===== src/rtl/iddr_word_align.sv =====
// iddr_word_align: searches for the 4:1 deserializer word boundary by pulsing ALIGNWD until
// the training nibble repeats MATCH_CNT times, then pairs locked nibbles into bytes.
module iddr_word_align #(
   parameter logic [3:0] TRAIN         = 4'b0011,
   parameter int         SETTLE_CYCLES = 4,
   parameter int         MATCH_CNT     = 8,
   parameter int         MAX_SLIPS     = 7
) (
   input  logic       SCLK,
   input  logic       RSTN,
   input  logic       START,
   input  logic       Q0,
   input  logic       Q1,
   input  logic       Q2,
   input  logic       Q3,
   output logic       ALIGNWD,
   output logic       LOCKED,
   output logic       ERR,
   output logic [3:0] SLIP_CNT,
   output logic [7:0] DATA,
   output logic       DATA_VALID
);
   typedef enum logic [2:0] {IDLE, SETTLE, CHECK, SLIP, LOCK, FAIL} state_t;
   localparam logic [3:0] SETTLE_L = 4'(SETTLE_CYCLES);
   localparam logic [7:0] LAST_MATCH = 8'(MATCH_CNT - 1);
   localparam logic [3:0] SLIPS_L = 4'(MAX_SLIPS);
   state_t     state_q, state_d;
   logic [3:0] settle_q, settle_d, slip_q, slip_d, low_q, low_d, nib;
   logic [7:0] match_q, match_d, data_q, data_d;
   logic       phase_q, phase_d, valid_q, valid_d, stay_lock;
   logic       alignwd_q, alignwd_d, locked_q, locked_d, err_q, err_d;
   assign nib = {Q3, Q2, Q1, Q0};
   always_comb begin
      state_d  = state_q;
      settle_d = settle_q;
      slip_d   = slip_q;
      match_d  = match_q;
      case (state_q)
         IDLE, LOCK, FAIL:
            if (START) begin
               state_d  = SETTLE;
               settle_d = SETTLE_L;
               slip_d   = '0;
               match_d  = '0;
            end
         SETTLE:
            if (settle_q == 4'd1) begin
               state_d = CHECK;
               match_d = '0;
            end else
               settle_d = settle_q - 4'd1;
         CHECK:
            if (nib == TRAIN) begin
               state_d = (match_q == LAST_MATCH) ? LOCK : CHECK;
               match_d = match_q + 8'd1;
            end else begin
               match_d = '0;
               state_d = (slip_q == SLIPS_L) ? FAIL : SLIP;
               slip_d  = (slip_q == SLIPS_L) ? slip_q : slip_q + 4'd1;
            end
         SLIP: begin
            state_d  = SETTLE;
            settle_d = SETTLE_L;
         end
         default: state_d = IDLE;
      endcase
   end
   // Byte assembly only runs while lock persists; a restart from LOCK never emits a strobe.
   always_comb begin
      stay_lock = (state_q == LOCK) && (state_d == LOCK);
      phase_d   = stay_lock && !phase_q;
      low_d     = (stay_lock && !phase_q) ? nib : low_q;
      valid_d   = stay_lock && phase_q;
      data_d    = valid_d ? {nib, low_q} : data_q;
      alignwd_d = state_d == SLIP;
      locked_d  = state_d == LOCK;
      err_d     = state_d == FAIL;
   end
   always_ff @(posedge SCLK or negedge RSTN)
      if (!RSTN) begin
         state_q   <= IDLE;
         settle_q  <= '0;
         slip_q    <= '0;
         match_q   <= '0;
         low_q     <= '0;
         data_q    <= '0;
         phase_q   <= 1'b0;
         valid_q   <= 1'b0;
         alignwd_q <= 1'b0;
         locked_q  <= 1'b0;
         err_q     <= 1'b0;
      end else begin
         state_q   <= state_d;
         settle_q  <= settle_d;
         slip_q    <= slip_d;
         match_q   <= match_d;
         low_q     <= low_d;
         data_q    <= data_d;
         phase_q   <= phase_d;
         valid_q   <= valid_d;
         alignwd_q <= alignwd_d;
         locked_q  <= locked_d;
         err_q     <= err_d;
      end
   assign ALIGNWD    = alignwd_q;
   assign LOCKED     = locked_q;
   assign ERR        = err_q;
   assign SLIP_CNT   = slip_q;
   assign DATA       = data_q;
   assign DATA_VALID = valid_q;
endmodule


===== config.mk =====
export PLATFORM = ihp-sg13g2
export DESIGN_NAME = iddr_word_align
export DESIGN_NICKNAME = d
export VERILOG_FILES = /design/src/rtl/iddr_word_align.sv
export SDC_FILE = /design/constraint.sdc
export NUM_CORES = 1
export LEC_CHECK = 0
export BUFFER_PORTS_ARGS = -buffer_cell sg13g2_buf_2
export CORE_ASPECT_RATIO = 1.5
export CORE_MARGIN = 17
export CORE_UTILIZATION = 50
export CTS_CLUSTER_DIAMETER = 120
export DETAILED_ROUTE_END_ITERATION = 16
export PLACE_DENSITY = 0.73
export SLEW_MARGIN = 20
export SYNTH_ARGS = -nofsm -noshare
export SYNTH_HDL_FRONTEND = slang
export SYNTH_SLANG_ARGS = --single-unit

===== constraint.sdc =====
create_clock -name SCLK -period 2.9 [get_ports SCLK]
set_input_delay 0 -clock SCLK [delete_from_list [all_inputs] [get_ports SCLK]]
set_output_delay 0 -clock SCLK [all_outputs]
set_load 0.01 [all_outputs]

Word-level counts from Yosys, hierarchy flattened
Cells that the tools add are included.
W data, S select, Z words.

cells by class
  add/subtract/negate cells = 3
  equal/unequal tests = 17
  muxes and demuxes = 17
  reductions and logical operators = 12

operators by type and width
  kind                   count
  $mux W8                3
  $pmux W8 S3            1
  $mux W4                5
  $mux W3                5
  $eq A3 B3 Y1 const B   4
  $pmux W3 S4            1
  $pmux W4 S3            1
  $ne A2 B2 Y1 const B   5
  $eq A3 B2 Y1 const B   3
  $add A8 B1 Y8 const B  1
  $eq A8 B3 Y1 const B   1
  $pmux W4 S2            1
  $reduce_and A3 Y1      2
  $reduce_bool A3 Y1     2
  $add A4 B1 Y4 const B  1
  $eq A4 B1 Y1 const B   1
  $eq A4 B2 Y1 const B   1
  $eq A4 B3 Y1 const B   1
  $reduce_and A4 Y1      1
  $sub A4 B1 Y4 const B  1
  $eq A3 B1 Y1 const B   1
  $logic_and A1 B1 Y1    3
  $logic_not A3 Y1       1
  $reduce_or A3 Y1       1
  other kinds (2)        2

storage, ports and cells
  register bits after elaboration = 36
  input bits = 7
  output and inout port bits = 16
  word-level logic and storage cells = 60

Depth between registers and ports, before layout
Gate-level depths: netlist of the first run.

  depth after elaboration = 7
  depth in mapped cells = 8
  gate-level depth less buffers = 6

Worst setup path before layout of the first run
No wires, ideal clock.

  path type = register -> register
  start point = register state_q[1]
  end point = register slip_q[0] (netlist: SLIP_CNT[0])
  library setup time = 0.122 ns
  arrival = 0.970 ns
  required time = 2.778 ns
  setup slack = 1.808 ns
  cell stages (with the launch flop) = 8
  buffers on the path = 1
  period minus slack after synthesis = 1.092 ns
  cell sequence = dfrbpq_1 nor2b_2 nand2b_1 a21oi_1 a21o_2 and2_1 buf_4 mux2_1

on the way
  cells in the longest elaborated chain, start to end = 4
  elaborated cells between the ends (all ways) = 11
  classes of those cells = eq/ne (6); mux (1); reduce/logical (4)

RTL lines
  element                                                              RTL line  text
  start, declared                                                      27        state_t state_q, state_d;
  start signal, assigned                                               93        state_q <= state_d;
  $eq A3 B3 Y1 or $logic_not A3 Y1 (tied branches)                     38        case (state_q)
  $reduce_or A3 Y1                                                     38
  $ne A2 B2 Y1 (no source line) or $reduce_bool A2 Y1 (tied branches)  -
  $reduce_and A4 Y1 (no source line)                                   -
  end signal, assigned                                                 95        slip_q <= slip_d;
  end, declared                                                        28        logic [3:0] settle_q, settle_d, slip_q, slip_d, low_q, low_d, nib;

Parallel ways exist; a longest one is shown, timed or not.
A chain may end at the register's enable or synchronous reset.

Worst setup path in the final report of the first run
  start point = register state_q[0]
  end point = register slip_q[0] (netlist: SLIP_CNT[0])

The elaborated chain is that of the path after synthesis.

==> results of run 1 <==
[path summary, 6_finish.rpt]
check                      depth (start not counted)                       to                  from  slack (ps)
hold reg to reg                                    2     DATA_VALID$_DFF_PN0_     phase_q$_DFF_PN0_         310
max in group asynchronous                          5      DATA[3]$_DFFE_PN0P_                  RSTN        1870
min in group SCLK                                  2     DATA_VALID$_DFF_PN0_     phase_q$_DFF_PN0_         310
setup / recovery                                   7  SLIP_CNT[0]$_DFFE_PN0P_  state_q[0]$_DFF_PN0_        1610
hold / removal                                     2  SLIP_CNT[2]$_DFFE_PN0P_                  RSTN         310
setup reg to reg                                   7  SLIP_CNT[0]$_DFFE_PN0P_  state_q[0]$_DFF_PN0_        1610
[routing by layer]
| layer | routed length (µm) | GRT usage | part of all wire |
|---|---|---|---|
| Metal2 | 2860 | 0.165 | 0.60 |
| Metal3 | 1770 | 0.0761 | 0.37 |
| Metal4 | 162 | 0 | 0.034 |
| Metal5 | 0 | 0 | 0 |
[layout make-up]
cell class / instances / area (µm²)
fill: 300 / 2230
multi-input combinational: 113 / 1180
inverter: 13 / 72.6
clock inverter: 4 / 21.8
timing repair buffer: 35 / 348
sequential: 36 / 1760
clock buffer: 9 / 131
[per-stage QoR]
step                total power (W)   util  instances  setup slack, ps
floorplan                  0.000940      -        165             1810
global placement           0.000978  0.569        191             1710
detailed placement         0.000985  0.569        191             1660
CTS                         0.00122  0.612        210             1640
global route                0.00128  0.612        210             1530
finish                      0.00121  0.612        210             1610
[state kept, by name, summed over array words and instances, names as in the netlist]
signal	cells
low_q	4
settle_q	4
phase_q	1
DATA_VALID	1
SLIP_CNT	4
DATA	8
ALIGNWD	1
ERR	1
state_q	3
LOCKED	1
match_q	8
[worst register-to-register path, delay by kind of cell (launching register included)]
kind	cells	stage delay (ps)
flops	1	180
compound gates	1	100
simple gates	4	560
buf+inv	1	160
mux	1	180
[synth_stat cells (3+ instances only)]
master    count  area, µm²
nand2b_1      3       27.2
nor2b_1       6       54.4
nand3_1       6       54.4
mux2_1       11        200
a22oi_1       7       75.9
dfrbpq_1     36       1760
nand4_1       3       32.7
a21oi_1       7       63.5
inv_1        12       65.3
o21ai_1      14        127
nor2_1       16        116
nor3_1        3       27.2
nand2_1      14        102
a21o_1        3       38.1
and2_1        3       27.2
[cell families after synthesis]
| kind of cell | count (synthesis) | synth area share |
|---|---|---|
| AND/OR/NAND/NOR | 64 | 0.185 |
| flip-flops | 36 | 0.576 |
| AO/OA/AOI/OAI | 33 | 0.109 |
| buffers and inverters | 16 | 0.0385 |
| multiplexers | 13 | 0.0782 |
| XOR/XNOR | 3 | 0.0142 |
[power by group through the flow]
stage	registers, W	logic (W)	clock network, W
after floorplan	0.000783	0.000157	0
after global placement	0.000785	0.000192	0
after detailed placement	0.000788	0.000197	0
after CTS	0.000780	0.000203	0.000237
after global routing	0.000785	0.000229	0.000263
final	0.000780	0.000204	0.000231
[cells in the final DEF (no fill, tap or decap), types with 3 or more instances in the layout]
master,count
and2_1,3
a22oi_1,7
nor2b_1,6
buf_2,22
dfrbpq_1,36
a21oi_1,7
nand3_1,6
nor2_1,16
nand2b_1,3
mux2_1,11
o21ai_1,14
nand2_1,14
buf_1,7
dlygate4sd3_1,6
inv_1,16
a21o_1,3
nor3_1,3
buf_4,9
nand4_1,3
==> results.json, run 1 <==
{
  "ys_seq_elements": 36,
  "max_stage_delay_ps": 180,
  "relSlewSlack": 0.886,
  "fin_skew_ps": 5.64,
  "final_nets": 215,
  "holdBufCountCts": 6,
  "antenna_found_initial": 0,
  "route.vias.total": 1274,
  "cts-htree-levels": 3,
  "cts.clk_slew.worst_paths_ps": 40,
  "hold_slack_ps": 306,
  "initial_utilization": 0.533,
  "rows": 24,
  "path_cells": "buf_1 -> nand2b_1 -> nor2_1 -> nor2b_1 -> a21o_2 -> and2_1 -> mux2_1",
  "io_pins": 23,
  "clockBufferDepth": 2,
  "synth_area_mm2": 0.00306,
  "fmax_mhz": 777,
  "p_sw_frac": 0.215,
  "drc": 0,
  "worstMarginPinSlew_ps": 286,
  "insertion_delay_ps": 220,
  "die_height_um": 130,
  "first_pass_iters": 4,
  "track_usage": 0.0580,
  "slew_viol_final": 0,
  "cts_sinks": 36,
  "finalSetupTns_ps": 0,
  "grt_pass1_wl_mm": 7.93,
  "max_cap_violations": 0,
  "critical_path.slowest_cell": "dfrbpq_1",
  "grt_pass1_vias": 1258,
  "ctsRootBufferMaster": "buf_4",
  "clock_power_share": 0.190,
  "worstPathRequired_ps": 3000,
  "ys_warn_count": 1,
  "max-vdd-ir-drop_uv": 2590,
  "path_class": "reg2reg",
  "drive_above_1_share": 0.200,
  "finalSetupViolCount": 0,
  "crit_path_end_kind": "flip-flop",
  "yosysUniqueCellTypes": 32,
  "wire_per_inst_um": 22.8,
  "area_growth_pct": 14.9,
  "dr.first_iter.drc_count": 71,
  "taps": 0,
  "worst-path-buf-inv": 1,
  "place_congestion": 0.456,
  "arrival_ps": 1390,
  "cts_tree": "built",
  "crit_family": "simple AND/OR/NAND/NOR gates",
  "switchingPower_w": 0.000261,
  "final_hold_viol_count": 0,
  "rsz0062_at_grt": "false",
  "core_region_area_mm2": 0.00575,
  "hpwl_mm": 3.68,
  "intPower_w": 0.000954,
  "ys_seq_area_frac": 0.576,
  "cts.repair.resized": 0,
  "period_minus_slack_ps": 1290,
  "syn_inst": 165,
  "grt_overflow": 0,
  "cts_setup_buffers": 0,
  "drv_fanout": 0,
  "wirelength_mm": 4.80,
  "fin_crit_sh": 0.444,
  "power_density_mw_per_mm2": 345,
  "finalInstanceArea_mm2": 0.00352,
  "leakage_nw": 158,
  "cts_made_buffers": 9,
  "port_buffers": 22,
  "status": "completed",
  "combPwrFrac": 0.168,
  "placedInstanceArea_mm2": 0.00327,
  "grt_max_degree": 9,
  "seqPwrFrac": 0.642,
  "cp-start-kind": "flip-flop",
  "ant_nets": 0,
  "dieArea_mm2": 0.0127,
  "synth_nets": 172,
  "worstPathMaxFanout": 8,
  "die_x_um": 97.9,
  "diodes": 0,
  "syn_avg_cell_area_um2": 18.6,
  "vias_per_cell": 6.07,
  "min_path_type": "in2async",
  "synth_ff_type": "dfrbpq_1"
}
(Power assumes the default switching activity.)
==> run 2, diff against run 1 <==
--- a/config.mk
+++ b/config.mk
@@ -11,7 +11,7 @@
 export CORE_UTILIZATION = 50
 export CTS_CLUSTER_DIAMETER = 120
 export DETAILED_ROUTE_END_ITERATION = 16
-export PLACE_DENSITY = 0.73
+export PLACE_DENSITY = 0.75
 export SLEW_MARGIN = 20
 export SYNTH_ARGS = -nofsm -noshare
 export SYNTH_HDL_FRONTEND = slang
==> constraint.sdc (replaced) <==
create_clock -name SCLK -period 1.1 [get_ports SCLK]
set_input_delay 0 -clock SCLK [delete_from_list [all_inputs] [get_ports SCLK]]
set_output_delay 0 -clock SCLK [all_outputs]
set_load 0.01 [all_outputs]
==> results.json, run 2 (synthesis gave the netlist of run 1 again) <==
{
  "status": "completed",
  "diodes": 0,
  "drc": 0,
  "crit_family": "simple AND/OR/NAND/NOR gates",
  "layout_common_cells": "buf_1, dfrbpq_1, buf_2, inv_1, o21ai_1",
  "final_nets": 241,
  "first_pass_iters": 4,
  "track_usage": 0.0623,
  "cts_tree": "built",
  "rsz0062_at_grt": "true",
  "hpwl_mm": 4.03,
  "cts_sinks": 36,
  "max-vdd-ir-drop_uv": 8380,
  "critical_path.slowest_cell": "dfrbpq_2",
  "worstMarginPinSlew_ps": 303,
  "crit_path_end_kind": "flip-flop",
  "taps": 0,
  "dieArea_mm2": 0.0127,
  "place_ws_ps": 0.880,
  "fmax_mhz": 947,
  "mostFrequentLayoutCell": "buf_1",
  "initial_utilization": 0.533,
  "worstPathRequired_ps": 1210,
  "drive_above_1_share": 0.263,
  "grt_pass1_wl_mm": 8.54,
  "dp.cells": 208,
  "ctsRootBufferMaster": "buf_4",
  "drv_fanout": 0,
  "total_power_w": 0.00334,
  "port_buffers": 22,
  "period_minus_slack_ps": 1060,
  "hold_slack_ps": 26.9,
  "place_congestion": 0.459,
  "fin_crit_sh": 0.960,
  "clockBufferDepth": 2,
  "insertion_delay_ps": 220,
  "timing.final.ws_setup_ps": 43.5,
  "cts-htree-levels": 3,
  "wire_per_inst_um": 22.4,
  "antenna_found_initial": 0,
  "path_class": "reg2reg",
  "area_growth_pct": 22.1,
  "min_path_type": "in2async",
  "route.metal3.wl_mm": 1.94,
  "slew_viol_final": 0,
  "io_pins": 23,
  "max_cap_violations": 0,
  "grt_max_degree": 9,
  "die_height_um": 130,
  "finalSetupViolCount": 0,
  "dr.first_iter.drc_count": 93,
  "fin_skew_ps": 2.61,
  "rows": 24,
  "grt_overflow": 0,
  "max_stage_delay_ps": 200,
  "wirelength_mm": 5.29,
  "cp-start-kind": "flip-flop",
  "wl_metal4_um": 164,
  "leakage_nw": 149,
  "layoutNonFillerInstCount": 236,
  "cts_made_buffers": 9,
  "cts.clk_slew.worst_paths_ps": 40,
  "worst-path-buf-inv": 0,
  "power_density_mw_per_mm2": 892,
  "final_hold_viol_count": 0,
  "arrival_ps": 1160,
  "core_region_area_mm2": 0.00575,
  "ant_nets": 0,
  "path_cells": "and3_2 -> nand4_1 -> a21o_2 -> and2_2 -> mux2_1",
  "die_x_um": 97.9,
  "relSlewSlack": 0.879,
  "wl_metal2_mm": 3.18,
  "worstPathMaxFanout": 5,
  "route.vias.total": 1411,
  "grt_pass1_vias": 1400,
  "vias_per_cell": 5.98
}
run 2: cell count changes in the layout (fill, tap and decap cells not counted), sizes merged:
cell,before,now
dlygate4sd3,6,4
buf,38,66
run 2: what timing repair did:
item,4_1_cts,5_1_grt
endpoints found under the hold margin,8,0
setup buffers,0,11
resized for setup,1,18
pin swaps,1,6
endpoints found under the setup margin,2,13
hold buffers,4,0
run 2: final timing paths:
kind	start	endpoint	slack [ps]	depth (start not counted)
worst min register to register	match_q[1]$_DFFE_PN0P_	match_q[1]$_DFFE_PN0P_	310	1
max in group asynchronous	RSTN	match_q[2]$_DFFE_PN0P_	790	2
worst max-delay path	match_q[2]$_DFFE_PN0P_	SLIP_CNT[0]$_DFFE_PN0P_	40	5
worst max register to register	match_q[2]$_DFFE_PN0P_	SLIP_CNT[0]$_DFFE_PN0P_	40	5
worst min-delay path	RSTN	state_q[0]$_DFF_PN0_	30	1
min in group SCLK	START	DATA_VALID$_DFF_PN0_	40	4
run 2: power breakdown:
part / switching (W) / internal (W)
Clock: 0.000294 / 0.000310
Combinational: 0.000376 / 0.000315
Sequential: 0.0000679 / 0.00198
run 2: layer usage:
layer,GRT usage,share of wire
Metal4,0,0.031
Metal5,0,0.0017
Metal3,0.0808,0.37
Metal2,0.179,0.60
run 2: cell type report:
class | instances | area (µm²)
Clock inverter | 4 | 21.8
Timing Repair Buffer | 61 | 526
Inverter | 13 | 72.6
Clock buffer | 9 | 131
Sequential cell | 36 | 1770
Multi-Input combinational cell | 113 | 1220
Fill cell | 277 | 2000
run 2: per-stage QoR:
step / setup TNS (ps) / instance area [µm²] / util
floorplan: 0 / 3060 / -
global placement: 0 / 3390 / 0.591
detailed placement: 0 / 3390 / 0.591
CTS: 0 / 3620 / 0.629
global route: -47.5 / 3740 / 0.651
finish: 0 / 3740 / 0.651
==> run 3, diff against run 2 <==
--- a/config.mk
+++ b/config.mk
@@ -12,6 +12,7 @@
 export CTS_CLUSTER_DIAMETER = 120
 export DETAILED_ROUTE_END_ITERATION = 16
 export PLACE_DENSITY = 0.75
+export SETUP_SLACK_MARGIN = 0.1
 export SLEW_MARGIN = 20
 export SYNTH_ARGS = -nofsm -noshare
 export SYNTH_HDL_FRONTEND = slang
==> results.json, run 3 (synthesis gave the netlist of run 1 again) <==
{
  "status": "completed",
  "grt_max_degree": 9,
  "fin_skew_ps": 5.96,
  "dr.first_iter.drc_count": 118,
  "layoutNonFillerInstCount": 245,
  "wl_metal2_mm": 3.12,
  "port_buffers": 22,
  "max_cap_violations": 0,
  "cts_made_buffers": 9,
  "mostFrequentLayoutCell": "buf_1",
  "ctsRootBufferMaster": "buf_4",
  "track_usage": 0.0634,
  "cp_common_cell": "o21ai_1",
  "path_cells": "and3_2 -> and2_1 -> and2_2 -> a21oi_1 -> o21ai_1 -> o21ai_1",
  "ant_nets": 0,
  "wirelength_mm": 5.47,
  "worstPathMaxFanout": 5,
  "insertion_delay_ps": 230,
  "crit_path_end_kind": "flip-flop",
  "rsz0062_at_grt": "true",
  "route.vias.total": 1462,
  "relSlewSlack": 0.909,
  "max-vdd-ir-drop_uv": 11500,
  "die_x_um": 97.9,
  "crit_cells": 6,
  "io_pins": 23,
  "drv_fanout": 0,
  "first_pass_iters": 4,
  "final_nets": 247,
  "hold_slack_ps": 13.4,
  "total_power_w": 0.00342,
  "dp.cells": 206,
  "cts.clk_slew.worst_paths_ps": 40,
  "period_minus_slack_ps": 1020,
  "taps": 0,
  "wl_metal4_um": 256,
  "drive_above_1_share": 0.310,
  "grt_overflow": 0,
  "route.metal3.wl_mm": 2.10,
  "power_density_mw_per_mm2": 890,
  "diodes": 0,
  "cts_sinks": 36,
  "crit_family": "simple AND/OR/NAND/NOR gates",
  "grt_pass1_wl_mm": 8.76,
  "final_hold_viol_count": 0,
  "initial_utilization": 0.533,
  "die_height_um": 130,
  "place_congestion": 0.453,
  "finalSetupViolCount": 0,
  "layout_common_cells": "buf_1, buf_2, dfrbpq_1, inv_1, o21ai_1",
  "rows": 24,
  "worstPathRequired_ps": 1210,
  "slew_viol_final": 0,
  "dieArea_mm2": 0.0127,
  "drc": 0,
  "cts_tree": "built",
  "r2r_end": "match_q[6]$_DFFE_PN0P_",
  "min_path_type": "in2async",
  "r2r_slack_ps": 80,
  "clockBufferDepth": 2,
  "path_class": "reg2reg",
  "worstMarginPinSlew_ps": 229,
  "wire_per_inst_um": 22.3,
  "max_stage_delay_ps": 190,
  "leakage_nw": 144,
  "core_region_area_mm2": 0.00575,
  "cts-htree-levels": 3,
  "vias_per_cell": 5.97,
  "timing.rr.start": "match_q[0]$_DFFE_PN0P_",
  "reg2reg_depth": 6,
  "worst-path-buf-inv": 0,
  "arrival_ps": 1130,
  "cp-start-kind": "flip-flop",
  "area_growth_pct": 25.4,
  "antenna_found_initial": 0,
  "fin_crit_sh": 0.930,
  "critical_path.slowest_cell": "dfrbpq_2",
  "hpwl_mm": 3.89,
  "fmax_mhz": 978,
  "grt_pass1_vias": 1486
}
==> run 3: worst max path at each step <==
| stage | startpoint | end | slack, ps |
|---|---|---|---|
| after CTS | match_q[2]$_DFFE_PN0P_ | match_q[6]$_DFFE_PN0P_ | 90 |
| after floorplan | state_q[1]$_DFF_PN0_ | SLIP_CNT[0]$_DFFE_PN0P_ | 50 |
| after global routing | settle_q[0]$_DFFE_PN0P_ | match_q[3]$_DFFE_PN0P_ | 10 |
| final | match_q[0]$_DFFE_PN0P_ | match_q[6]$_DFFE_PN0P_ | 80 |
| after global placement | state_q[1]$_DFF_PN0_ | match_q[1]$_DFFE_PN0P_ | 20 |
| after detailed placement | state_q[1]$_DFF_PN0_ | match_q[6]$_DFFE_PN0P_ | -40 |
==> run 3: cell type report <==
type	count	area, µm²
Sequential cell	36	1790
Fill cell	274	1910
Inverter	13	74.4
Timing Repair Buffer	67	577
Multi-Input combinational cell	113	1230
Clock inverter	4	21.8
Clock buffer	12	152
==> run 3: power by group <==
part | internal, W | switching (W)
Clock | 0.000341 | 0.000326
Combinational | 0.000329 | 0.000362
Sequential | 0.00198 | 0.0000829
==> run 3: per-stage QoR <==
stage	worst slack (ps)	utilization	TNS [ps]	instance area (µm²)
6_report	77.1	0.669	0	3840
5_1_grt	13.6	0.669	0	3840
4_1_cts	93.9	0.655	0	3760
3_5_place_dp	-36.3	0.592	-71.4	3400
3_3_place_gp	19.9	0.592	0	3400
2_1_floorplan	45.7	-	0	3100
==> run 3: worst register-to-register path, stage by stage, from the launching register on <==
cell,delay [ps]
dfrbpq_2,190
and3_2,160
and2_1,120
and2_2,140
a21oi_1,90
o21ai_1,130
o21ai_1,70
==> run 3: per-layer routing <==
layer / vias up / part of all wire / GRT usage
Metal2: 667 / 0.57 / 0.166
Metal3: 41 / 0.38 / 0.0895
Metal5: - / 0 / 0
Metal4: 0 / 0.047 / 0.00630
Metal1: 754 / - / -
==> run 3: what timing repair did <==
item                                    in CTS  in global routing
hold buffers                                 4                  0
endpoints found under the hold margin        8                  0
gates resized for setup                     15                 13
pin swaps                                    8                 13
setup buffers                               12                  7
endpoints found under the setup margin      19                 16
cloned                                       0                  0
